--- src/rtl/mac_array.sv ---
// mac_array: LANES parallel multiply-accumulate lanes sharing one coefficient
// stream. Each result group is a TAPS-long dot product; GROUPS groups make a
// frame. Results leave over a valid/ready handshake with back-pressure.
// Optional build macro: MAC_SIGNED_COEF_EN (two's complement coefficients,
// signed accumulators). Undefined: coefficients and results are unsigned.
module mac_array #(
  parameter int LANES  = 4,
  parameter int DW     = 8,
  parameter int CW     = 7,
  parameter int TAPS   = 8,
  parameter int GROUPS = 8,
  localparam int TW    = $clog2(TAPS),
  localparam int ACCW  = DW + CW + TW
) (
  input  logic                  clk,
  input  logic                  rst,
  input  logic                  start,
  input  logic                  abort,
  input  logic [LANES*DW-1:0]   x_data,
  input  logic [CW-1:0]         coef,
  output logic [TW-1:0]         coef_addr,
  output logic                  x_shift,
  output logic [LANES*ACCW-1:0] mu,
  output logic                  out_valid,
  input  logic                  out_ready,
  output logic                  frame_done,
  output logic                  busy
);

  localparam int GW = (GROUPS > 1) ? $clog2(GROUPS) : 1;
  localparam logic [TW-1:0] TAP_LAST   = TW'(TAPS - 1);
  localparam logic [GW-1:0] GROUP_LAST = GW'(GROUPS - 1);

  typedef enum logic [1:0] {
    IDLE = 2'd0,
    MAC  = 2'd1,
    OUT  = 2'd2,
    DONE = 2'd3
  } state_t;

  state_t          state;
  state_t          state_next;
  logic [TW-1:0]   tap;
  logic [GW-1:0]   group;
  logic [ACCW-1:0] acc  [LANES];
  logic [ACCW-1:0] prod [LANES];
  logic [ACCW-1:0] c_ext;
  logic [ACCW-1:0] x_ext;

  // State register; reset clears it asynchronously.
  always_ff @(posedge clk or negedge rst) begin
    if (!rst) state <= IDLE;
    else      state <= state_next;
  end

  // Next-state decode; abort overrides every other transition.
  always_comb begin
    state_next = state;
    case (state)
      IDLE: if (start) state_next = MAC;
      MAC:  if (tap == TAP_LAST) state_next = OUT;
      OUT:  if (out_valid && out_ready)
              state_next = (group == GROUP_LAST) ? DONE : MAC;
      DONE: state_next = IDLE;
      default: state_next = IDLE;
    endcase
    if (abort) state_next = IDLE;
  end

  // Unregistered outputs decoded from registered state and tap counter.
  always_comb begin
    coef_addr = tap;
    x_shift   = (state == MAC);
  end

  // Per-lane products; low ACCW bits are correct for both number formats.
  always_comb begin
`ifdef MAC_SIGNED_COEF_EN
    c_ext = {{(ACCW-CW){coef[CW-1]}}, coef};
`else
    c_ext = {{(ACCW-CW){1'b0}}, coef};
`endif
    x_ext = '0;
    for (int l = 0; l < LANES; l++) begin
      x_ext   = {{(ACCW-DW){1'b0}}, x_data[l*DW +: DW]};
      prod[l] = x_ext * c_ext;
    end
  end

  // Counters, accumulators and registered handshake/status outputs.
  always_ff @(posedge clk or negedge rst) begin
    if (!rst) begin
      tap        <= '0;
      group      <= '0;
      out_valid  <= 1'b0;
      frame_done <= 1'b0;
      busy       <= 1'b0;
      for (int l = 0; l < LANES; l++) acc[l] <= '0;
    end else begin
      busy       <= (state_next != IDLE);
      frame_done <= (state_next == DONE);
      if (abort) begin
        tap       <= '0;
        group     <= '0;
        out_valid <= 1'b0;
        for (int l = 0; l < LANES; l++) acc[l] <= '0;
      end else begin
        case (state)
          IDLE: begin
            if (start) begin
              tap   <= '0;
              group <= '0;
            end
          end
          MAC: begin
            for (int l = 0; l < LANES; l++)
              acc[l] <= (tap == '0) ? prod[l] : acc[l] + prod[l];
            if (tap == TAP_LAST) out_valid <= 1'b1;
            else                 tap       <= tap + TW'(1);
          end
          OUT: begin
            if (out_valid && out_ready) begin
              out_valid <= 1'b0;
              tap       <= '0;
              group     <= (group == GROUP_LAST) ? '0 : group + GW'(1);
            end
          end
          default: ;
        endcase
      end
    end
  end

  // Flatten the lane accumulators onto the result bus.
  for (genvar g = 0; g < LANES; g++) begin : g_mu
    assign mu[g*ACCW +: ACCW] = acc[g];
  end

endmodule

--- config.mk ---
export PLATFORM = ihp-sg13g2
export DESIGN_NAME = mac_array
export DESIGN_NICKNAME = d
export VERILOG_FILES = /design/src/rtl/mac_array.sv
export SDC_FILE = /design/constraint.sdc
export NUM_CORES = 1
export LEC_CHECK = 0
export ABC_CLOCK_PERIOD_IN_PS = 3800
export BUFFER_PORTS_ARGS = -buffer_cell sg13g2_buf_2
export CORE_MARGIN = 25
export CORE_UTILIZATION = 45
export CTS_CLUSTER_SIZE = 5
export DETAILED_ROUTE_END_ITERATION = 10
export HOLD_SLACK_MARGIN = 0.02
export PLACE_DENSITY = 0.61
export SLEW_MARGIN = 10
export SYNTH_ARGS = -nofsm -noshare
export SYNTH_HDL_FRONTEND = slang
export SYNTH_SLANG_ARGS = --single-unit
--- constraint.sdc ---
create_clock -name clk -period 3.8 [get_ports clk]
set_clock_uncertainty 0.1 [all_clocks]
set_input_delay 0 -clock clk [delete_from_list [all_inputs] [get_ports clk]]
set_output_delay 0 -clock clk [all_outputs]
set_load 0.005 [all_outputs]
# Word level (Yosys, flattened, before mapping)
# Cells that the tools add are included.
# word_totals
in_bits	44
wordCells	66
out_inout_bits	79
ff_bits	83
# classes
n_eq_ne	10
n_addsub	6
n_mux	25
n_mul	4
reduce_logical	11
# op_table
operator	n
$mux W72	2
$add A18 B15 Y18	4
$mux W18	4
$mul A8 B7 Y15	4
$mux W3	7
$mux W2	5
$ne A3 B3 Y1 const B	3
$pmux W3 S3	1
$pmux W2 S4	1
$add A3 B1 Y3 const B	2
$eq A2 B2 Y1 const B	3
$eq A3 B3 Y1 const B	2
$pmux W3 S2	1
$reduce_and A3 Y1	2
$reduce_bool A3 Y1	2
$reduce_and A4 Y1	1
$reduce_bool A2 Y1	2
$reduce_bool A4 Y1	1
$logic_not A3 Y1	1
$mux W1	3
$ne A3 B2 Y1 const B	1
$eq A2 B1 Y1 const B	1
$logic_not A2 Y1	1
$pmux W1 S2	1
$logic_and A1 B1 Y1	1

# Depth between registers and ports, before layout
# Gate-level depths: netlist of the first run.
# depth
word_depth	6
ltp_mapped	33
ltp_nobuf	22

# Least setup slack after synthesis of the first run
# Ideal clock, no wire load.
# synth_timing
kind	input to register
from	input x_data[26]
to	register acc, in the netlist mu[71]
setup_slack_ns	0.359
cell_stages	28
setup_ns	0.121
path_buffers	6
arrival_time_ns	3.220
t_required_ns	3.579
cell_sequence	buf_4 > nand4_1 > buf_4 > a21o_1 > buf_2 > xnor2_1 > xnor2_1 > xnor2_1 > mux2_1 > a21oi_1 > and2_1 > buf_2 > nor4_1 > nor4_2 > a21oi_1 > o21ai_1 > nand3_1 > a221oi_1 > a21o_1 > buf_2 > o21ai_1 > a21oi_2 > o21ai_1 > a22oi_1 > o21ai_1 > buf_2 > or4_1 > nand3_1
# synth_between
elab_chain_len	5
# synth_rtl
item	line	text
from (decl)	19	input logic [LANES*DW-1:0] x_data,
$mul A8 B7 Y15	86	prod[l] = x_ext * c_ext;
$add A18 B15 Y18	117	acc[l] <= (tap == '0) ? prod[l] : acc[l] + prod[l];
$mux W18	117	
$mux W72	108	case (state)
$mux W72	102	if (abort) begin
to (signal, indexed assignment)	117	
to (decl)	45	logic [ACCW-1:0] acc [LANES];
# Every way passes these cells. The select of a mux whose other input is x is not followed.
# A chain may end at the register's enable or synchronous reset.

# Final worst setup path of the first run
# layout_timing
from	input coef[4]
to	register acc, in the netlist mu[17]
# layout_between
elab_chain_len	5
# layout_rtl
item	line	text
from (decl)	20	input logic [CW-1:0] coef,
$mul A8 B7 Y15	86	
$add A18 B15 Y18	117	
$mux W18	117	
$mux W72	108	
$mux W72	102	
# Every way passes these cells. The select of a mux whose other input is x is not followed.

==> results of run 1 <==
==> layer usage <==
metal,part of all wire,vias up,track usage
Metal1,-,10544,-
Metal2,0.48,9133,0.221
Metal3,0.48,524,0.166
Metal4,0.035,9,0.00104
Metal5,0.00067,-,0
==> where the power goes <==
part / internal, uW / switching [uW]
Sequential: 1400 / 155
Clock: 641 / 306
Combinational: 2010 / 2450
==> stage by stage <==
stage                     instance area, sq um  total power, uW  setup slack, ps  setup TNS (ps)
after floorplan                          32800             4730              359               0
after global placement                   33600             5680            -24.4           -24.4
after detailed placement                 33600             5800             -146           -1320
after CTS                                34500             6760              175               0
after global routing                     35200             7510             -122            -428
final                                    35200             6950              199               0
==> synthesized netlist by cell type <==
master	instances	area [sq um]
inv_1	135	735
nand3_1	82	744
o21ai_1	245	2220
dfrbpq_1	83	4070
buf_2	61	553
or3_1	11	140
nor3_2	1	16.3
and2_1	90	816
buf_1	247	1790
a221oi_1	52	755
xor2_1	71	1030
nor2_1	264	1920
or2_1	80	726
mux2_1	35	635
nor3_1	96	871
nand3b_1	36	457
or4_1	6	87.1
a22oi_1	84	911
buf_4	31	450
nor4_2	6	131
nand2_1	346	2510
nor2b_2	1	12.7
a21oi_2	8	116
nand2_2	5	54.4
nand2b_1	59	535
buf_16	7	318
nand4_1	47	512
buf_8	22	519
xnor2_1	223	3240
mux4_1	22	838
and4_1	17	247
or2_2	1	10.9
and3_1	40	508
nor4_1	18	196
nor2b_1	33	299
a21o_2	3	43.5
a21oi_1	282	2560
a21o_1	91	1160
nor2_2	7	76.2
==> area by class of cell <==
cell class / count / area, sq um / area share
clock buffer: 17 / 749 / 0.0213
clock inverter: 13 / 70.8 / 0.00201
inverter: 135 / 735 / 0.0209
multi-input combinational: 2362 / 24500 / 0.696
sequential: 83 / 4070 / 0.115
timing repair buffer: 603 / 5080 / 0.144
==> worst max-delay path: cells and delay by family <==
kind                   cells  cell delay (ps)
AO/OA/AOI/OAI              9             1070
XOR/XNOR                   3              440
buffers and inverters      9             1030
AND/OR/NAND/NOR           10             1150
==> state kept, by name, indices dropped and copies added (netlist names) <==
name        count
busy            1
coef_addr       3
frame_done      1
group           3
mu             72
out_valid       1
state           2
==> how the worst min path moves through the flow <==
stage / start / endpoint / slack [ps] / depth (start not counted)
after detailed placement: frame_done$_DFF_PN0_ / frame_done / 130 / 1
after floorplan: rst / busy$_DFF_PN0_ / -3 / 0
after global placement: frame_done$_DFF_PN0_ / frame_done / 130 / 1
after CTS: x_data[16] / mu[36]$_DFFE_PN0P_ / 120 / 5
after global routing: x_data[16] / mu[36]$_DFFE_PN0P_ / 150 / 5
final: x_data[16] / mu[36]$_DFFE_PN0P_ / 150 / 5
==> cell families (layout without fill, tap and decap cells) <==
group,count (synthesis),count (layout)
DFF,83,83
muxes,57,57
AOI/OAI and AO/OA,765,765
xor gates and xnor gates,294,294
buffers and inverters,503,768
and+or+nand+nor,1246,1246
==> what timing repair did <==
| item | CTS | global route |
|---|---|---|
| gates resized for setup | 0 | 50 |
| endpoints found under the setup margin | 0 | 20 |
| hold buffers | 6 | 0 |
| setup buffers | 0 | 61 |
| hold endpoints to repair | 32 | 0 |
==> results.toml, run 1 <==
[detailed_routing]
avgRoutedWirePerCell_microns = 24.2
metal4_wirelength_microns = 2710
wirelength_metal2_microns = 37600
firstDrtPassIters = 5
vias = 20210
drcViolationCount = 0
wl_metal3_microns = 37400
antenna_left = 0
routed_wl_microns = 77700
via_per_inst = 6.29
drt-initial-drc-count = 1207

[clock_network]
path_clk_slew_ps = 30
clk_latency_ps = 310
cts_sinks = 83
cts.path.max_buffers = 2
cts_root_buffer = "buf_8"
cts_buffers = 17
cts_tree = "built"
htree_levels = 4

[timing]
tightestPinTransition_ps = 556
drv_fanout = 1
finalHoldViolations = 0
layout_min_cycle_time_ps = 3600
max_slew_margin = 0.778
fmax_mhz = 278
finalMaxSlewViolations = 0
setup_viol = 0
grt_setup_unrepaired = "yes"
post-route-period-util = 0.948
fin_hold_ws_ps = 152

[layout]
nets = 3246
final_cell_mix = "405 x buf_1, 339 x nand2_1, 275 x a21oi_1"
insertedDiodeCount = 0
fin_cells = 3213
synthToLayoutAreaGrowth_pct = 7.34
final_common_cell = "buf_1"
final_util = 0.487
layout-drive-gt1-share = 0.0840
fillers = 4601

[critical_path]
timing.rr.end = "mu[52]$_DFFE_PN0P_"
r2r_slack_ps = 360
crit_arrival_ps = 3680
cp_max_fo = 8
cp-startpoint = "coef[4]"
cp_slowest_cell = "and4_1"
start_kind = "input port"
required_ps = 3880
crit_end = "mu[17]$_DFFE_PN0P_"
rr_startpoint = "mu[37]$_DFFE_PN0P_"
cpPeakStageDelay_ps = 180
worst-r2r-cell-count = 22
worstSetupPathType = "input port to flop"
endpoint_kind = "flop"

[synth]
synth.area.mux_share = 0.0449
synth-xor-area-share = 0.130
yosysUniqueCellTypes = 39
ys_warn_count = 1
synthesis.area_sq_um = 32800
synth_seq_area_share = 0.124
synth_compound_area_frac = 0.237
synthSimpleGateAreaFrac = 0.331
syn-num-nets = 2992
synth_cells = 2948
ys_ff_latch = 83
postSynthAreaPerCell_sq_um = 11.1
synth_comb_area_leader = "simple AND/OR/NAND/NOR gates"

[floorplan]
die_area_sq_um = 102000
fp-row-count = 71
die_w_microns = 320
start_util = 0.454
num_tap_cells = 0
core_sq_um = 72300
die_y_microns = 320
ioPinCount = 123

[power]
power_density_nw_per_um2 = 197
p_leak_uw = 2.44
ir_drop_mv = 4.40

[hold_path]
hold_class = "input port to flop"

[global_routing]
overflow = 0
antenna_found_initial = 0
grt_pass1_wl_microns = 121000
grt_util_all_layers = 0.0958
grt_max_degree = 17
first_global_vias = 19326

[job]
drv_cap = 0

[placement]
dp_cells = 3116
port_buffers = 122
hpwl_microns = 64600
gp_congestion = 0.525

[run_status]
status = "complete, but fails checks"
violations = "fanout limit"
Power figures use the tool's default switching activity.
==> inputs of run 2 (changes only) <==
- BUFFER_PORTS_ARGS: -buffer_cell sg13g2_buf_2 -> not set
- DONT_BUFFER_PORTS: not set -> 1
- PLACE_DENSITY: 0.61 -> 0.59
==> results.toml, run 2 (synthesis gave the netlist of run 1 again) <==
[clock_network]
clk_latency_ps = 310
cts_root_buffer = "buf_8"
cts_tree = "built"
path_clk_slew_ps = 30
cts_buffers = 17
cts_sinks = 83
htree_levels = 4
cts.path.max_buffers = 2

[timing]
max_slew_margin = 0.796
finalHoldViolations = 1
post-route-period-util = 0.920
fin_hold_ws_ps = -58.4
tightestPinTransition_ps = 513
fmax_mhz = 286
layout_min_cycle_time_ps = 3500
drv_fanout = 1
setup_viol = 0
finalMaxSlewViolations = 0

[floorplan]
core_sq_um = 72300
die_w_microns = 320
die_y_microns = 320
start_util = 0.454
ioPinCount = 123
die_area_sq_um = 102000
num_tap_cells = 0
fp-row-count = 71

[detailed_routing]
wirelength_metal2_microns = 36700
drcViolationCount = 0
avgRoutedWirePerCell_microns = 27.9
drt-initial-drc-count = 1217
firstDrtPassIters = 6
antenna_left = 0
wl_metal3_microns = 38700
routed_wl_microns = 78900
vias = 19066
metal4_wirelength_microns = 3390
via_per_inst = 6.74

[global_routing]
antenna_found_initial = 0
grt_util_all_layers = 0.0957
gr-max-usage-layer = "Metal2"
grt_max_degree = 84
first_global_vias = 18169
overflow = 0
use_metal4 = 0.00381
grtUsagemetal2 = 0.211
grtUsagemetal3 = 0.171
grt_pass1_wl_microns = 119000

[critical_path]
cp_max_fo = 8
required_ps = 3870
crit_path_frequent_cell = "o21ai_1"
critical_path.top_delay_family = "compound AO/OA/AOI/OAI gates"
start_kind = "flop"
path_buf_inv = 2
worstSetupPathType = "flop to flop"
cp_slowest_cell = "dfrbpq_1"
endpoint_kind = "flop"
cp_cell_sequence = "a21oi_1, o21ai_1, a22oi_1, o21ai_1, a21oi_2, o21ai_1, a21oi_2, a21oi_2, o21ai_1, nand3_1, and3_1, nor4_2, buf_1, nor3_2, a221oi_1, o21ai_1, a221oi_1, or2_1, a21o_2, nand4_1, buf_1, a21oi_2, nor2_1, o21ai_1"
crit_arrival_ps = 3570
cpPeakStageDelay_ps = 270

[run_status]
violations = "hold timing, fanout limit"
status = "complete, but fails checks"

[power]
ir_drop_mv = 5.32
power_density_nw_per_um2 = 201
power_uw = 6420
p_leak_uw = 2.63

[layout]
largest_reg_flops = 72
insertedDiodeCount = 0
multi_input_area_sq_um = 24400
fillers = 4652
synthToLayoutAreaGrowth_pct = -2.90
layout-drive-gt1-share = 0.0251
final_common_cell = "nand2_1"
regArea_sq_um = 4070
nets = 2863
final_cell_mix = "346 x nand2_1, 278 x a21oi_1, 263 x nor2_1"
final_util = 0.441

[placement]
port_buffers = 0
gp_congestion = 0.520
hpwl_microns = 58900

[job]
drv_cap = 0

[hold_path]
hold_class = "input port to flop"
run 2: cell count changes in the layout (fill, tap and decap cells not counted), sizes merged:
cell and delta:
dlygate4sd3 +12, dlygate4sd1 +1, buf -396
run 2: repair_timing:
item,CTS,global route
resized for setup,0,13
endpoints found under the setup margin,0,18
hold buffers,19,0
hold endpoints to repair,163,0
setup buffers,0,38
run 2: worst reg2reg max path: stages, from the launching register on:
cell and delay (ps):
dfrbpq_1 270, a21oi_1 110, o21ai_1 70, a22oi_1 90, o21ai_1 170, a21oi_2 130, o21ai_1 90, a21oi_2 140
a21oi_2 130, o21ai_1 170, nand3_1 160, and3_1 140, nor4_2 160, buf_1 140, nor3_2 60, a221oi_1 130
o21ai_1 130, a221oi_1 180, or2_1 160, a21o_2 130, nand4_1 120, buf_1 160, a21oi_2 90, nor2_1 40
o21ai_1 90
run 2: final cells by class:
| type | instances | area share |
|---|---|---|
| Clock buffer | 17 | 0.0235 |
| Clock inverter | 13 | 0.00222 |
| Inverter | 135 | 0.0231 |
| Multi-Input combinational cell | 2362 | 0.767 |
| Timing Repair Buffer | 220 | 0.0566 |
| Sequential cell | 83 | 0.128 |
run 2: worst paths after layout:
path                                 startpoint                    to  slack [ps]  cells past startpoint
setup / recovery             mu[19]$_DFFE_PN0P_    mu[34]$_DFFE_PN0P_         300                     24
hold / removal                          coef[0]    mu[37]$_DFFE_PN0P_         -60                      4
setup reg to reg             mu[19]$_DFFE_PN0P_    mu[34]$_DFFE_PN0P_         300                     24
hold reg to reg            group[2]$_DFFE_PN0P_  group[2]$_DFFE_PN0P_         210                      2
max in group asynchronous                   rst    mu[46]$_DFFE_PN0P_        2330                      6
min in group asynchronous                   rst    mu[67]$_DFFE_PN0P_         260                      2
run 2: metrics by stage:
stage	cells	area, sq um	hold slack (ps)	worst slack (ps)	TNS (ps)
floorplan	2948	32800	-2.99	359	0
global placement	2715	30200	6.04	33.9	0
detailed placement	2715	30200	2.49	-76.5	-312
CTS	2764	31300	20.9	150	0
global route	2830	31900	79.4	-35.2	-46.0
finish	2830	31900	-58.4	305	0
run 2: layer usage:
metal,vias up,part of all wire
Metal5,-,0.00018
Metal4,4,0.043
Metal1,9764,-
Metal2,8763,0.47
Metal3,535,0.49
run 2: report_power, final:
group	internal (uW)	total [uW]	switching (uW)
registers	1400	1600	202
logic	1650	3850	2200
clock network	641	972	328
total	3690	6420	2730
==> inputs of run 3 (changes only) <==
- ABC_CLOCK_PERIOD_IN_PS: 3800 -> 2800
- PLACE_DENSITY: 0.59 -> 0.61
- clock period: 3.8 -> 2.8 ns (I/O delays scaled with it)
==> results.toml, run 3 (synthesis gave the netlist of run 1 again) <==
[global_routing]
first_global_vias = 21477
grt_util_all_layers = 0.108
antenna_found_initial = 0
grt_max_degree = 84
grt_pass1_wl_microns = 137000
overflow = 0

[timing]
setup_viol = 31
drv_fanout = 3
fmax_mhz = 284
fin_hold_ws_ps = 10.9
tightestPinTransition_ps = 543
layout_min_cycle_time_ps = 3520
finalMaxSlewViolations = 0
max_slew_margin = 0.783
post-route-period-util = 1.26
finalHoldViolations = 0
grt_setup_unrepaired = "yes"
layout_setup_ws_ps = -719

[critical_path]
cp_max_fo = 5
worst-r2r-cell-count = 33
rr_startpoint = "mu[1]$_DFFE_PN0P_"
start_kind = "flop"
cp_slowest_cell = "a221oi_1"
critical_path.top_delay_family = "buffers and inverters"
crit_arrival_ps = 3600
timing.rr.end = "mu[8]$_DFFE_PN0P_"
required_ps = 2890
cpPeakStageDelay_ps = 230
r2r_slack_ps = -720
crit_path_frequent_cell = "buf_1"
endpoint_kind = "flop"
worstSetupPathType = "flop to flop"
path_buf_inv = 18

[clock_network]
path_clk_slew_ps = 30
htree_levels = 4
cts.path.max_buffers = 2
clk_latency_ps = 320
cts_root_buffer = "buf_8"
cts_sinks = 83
cts_tree = "built"
cts_buffers = 17

[detailed_routing]
avgRoutedWirePerCell_microns = 24.2
wl_metal3_microns = 41100
metal4_wirelength_microns = 4940
firstDrtPassIters = 5
antenna_left = 0
wirelength_metal2_microns = 42800
routed_wl_microns = 88900
via_per_inst = 6.12
drt-initial-drc-count = 1502
vias = 22482
drcViolationCount = 0

[job]
drv_cap = 0

[run_status]
status = "complete, but fails checks"
violations = "fanout limit, setup timing"

[floorplan]
ioPinCount = 123
core_sq_um = 72300
die_area_sq_um = 102000
die_y_microns = 320
num_tap_cells = 0
die_w_microns = 320
start_util = 0.454
fp-row-count = 71

[placement]
gp_congestion = 0.521
placed_area_sq_um = 35700
hpwl_microns = 65900
port_buffers = 0

[layout]
regArea_sq_um = 4080
fillers = 4401
synthToLayoutAreaGrowth_pct = 20.1
largest_reg_flops = 72
nets = 3708
insertedDiodeCount = 0
final_cell_mix = "896 x buf_1, 323 x nand2_1, 245 x o21ai_1"
final_cell_area_sq_um = 39400
multi_input_area_sq_um = 25000
layout-drive-gt1-share = 0.0852
final_common_cell = "buf_1"

[power]
power_uw = 10700
ir_drop_mv = 7.96
p_leak_uw = 2.22
power_density_nw_per_um2 = 272

[hold_path]
whs_endpoint = "mu[51]$_DFFE_PN0P_"
hold_class = "input port to flop"
hp-start = "abort"
hold_path_depth = 4
-- run 3: cell count changes in the layout (fill, tap and decap cells not counted), moves of 23 or more --
cell	previous run	this run
buf_1	189	896
buf_2	11	90
a21oi_1	278	226
a21oi_2	12	64
dlygate4sd3_1	18	50
nand2_1	346	323
nand2_2	5	28
-- run 3: through the flow --
step	setup TNS, ps	setup WS (ps)	utilization	cells
final	-10630	-719	0.545	3675
after floorplan	-8420	-517	-	2948
after CTS	-7540	-400	0.536	3645
after global placement	-12840	-761	0.494	3411
after global routing	-20290	-915	0.545	3675
after detailed placement	-16320	-872	0.494	3411
-- run 3: repair_timing --
item | in CTS | in global routing
pin swaps | 105 | 112
endpoints found under the hold margin | 160 | 30
resized for setup | 51 | 107
hold buffers | 52 | 3
setup endpoints to repair | 26 | 44
setup buffers | 160 | 71
-- run 3: final cells by class --
class / instances / share of cell area
clock inverters: 13 / 0.00180
multi-input cells: 2362 / 0.635
clock buffers: 17 / 0.0190
flip-flops and latches: 83 / 0.103
inverters: 135 / 0.0189
repair buffers: 1065 / 0.222
-- run 3: layer usage --
metal | part of all wire | GRT usage | up-vias
Metal5 | 0.00054 | 0 | -
Metal4 | 0.056 | 0.00476 | 9
Metal2 | 0.48 | 0.252 | 10166
Metal1 | - | - | 11461
Metal3 | 0.46 | 0.183 | 846
-- run 3: power breakdown --
part	internal (uW)	switching (uW)
combinational	3560	3680
sequential	1900	258
clock	871	442
-- run 3: worst max-delay path by stage --
stage / from / to / slack (ps) / depth (start not counted)
final: mu[1]$_DFFE_PN0P_ / mu[8]$_DFFE_PN0P_ / -720 / 33
after global routing: coef[1] / mu[16]$_DFFE_PN0P_ / -920 / 28
after CTS: mu[55]$_DFFE_PN0P_ / mu[68]$_DFFE_PN0P_ / -400 / 24
after detailed placement: coef[1] / mu[34]$_DFFE_PN0P_ / -870 / 25
after global placement: coef[1] / mu[34]$_DFFE_PN0P_ / -760 / 27
after floorplan: coef[2] / mu[68]$_DFFE_PN0P_ / -520 / 27
-- run 3: tightest hold or removal path: cells and delay by family --
kind	cells	cell delay, ps
compound gates	1	110
simple gates	3	260
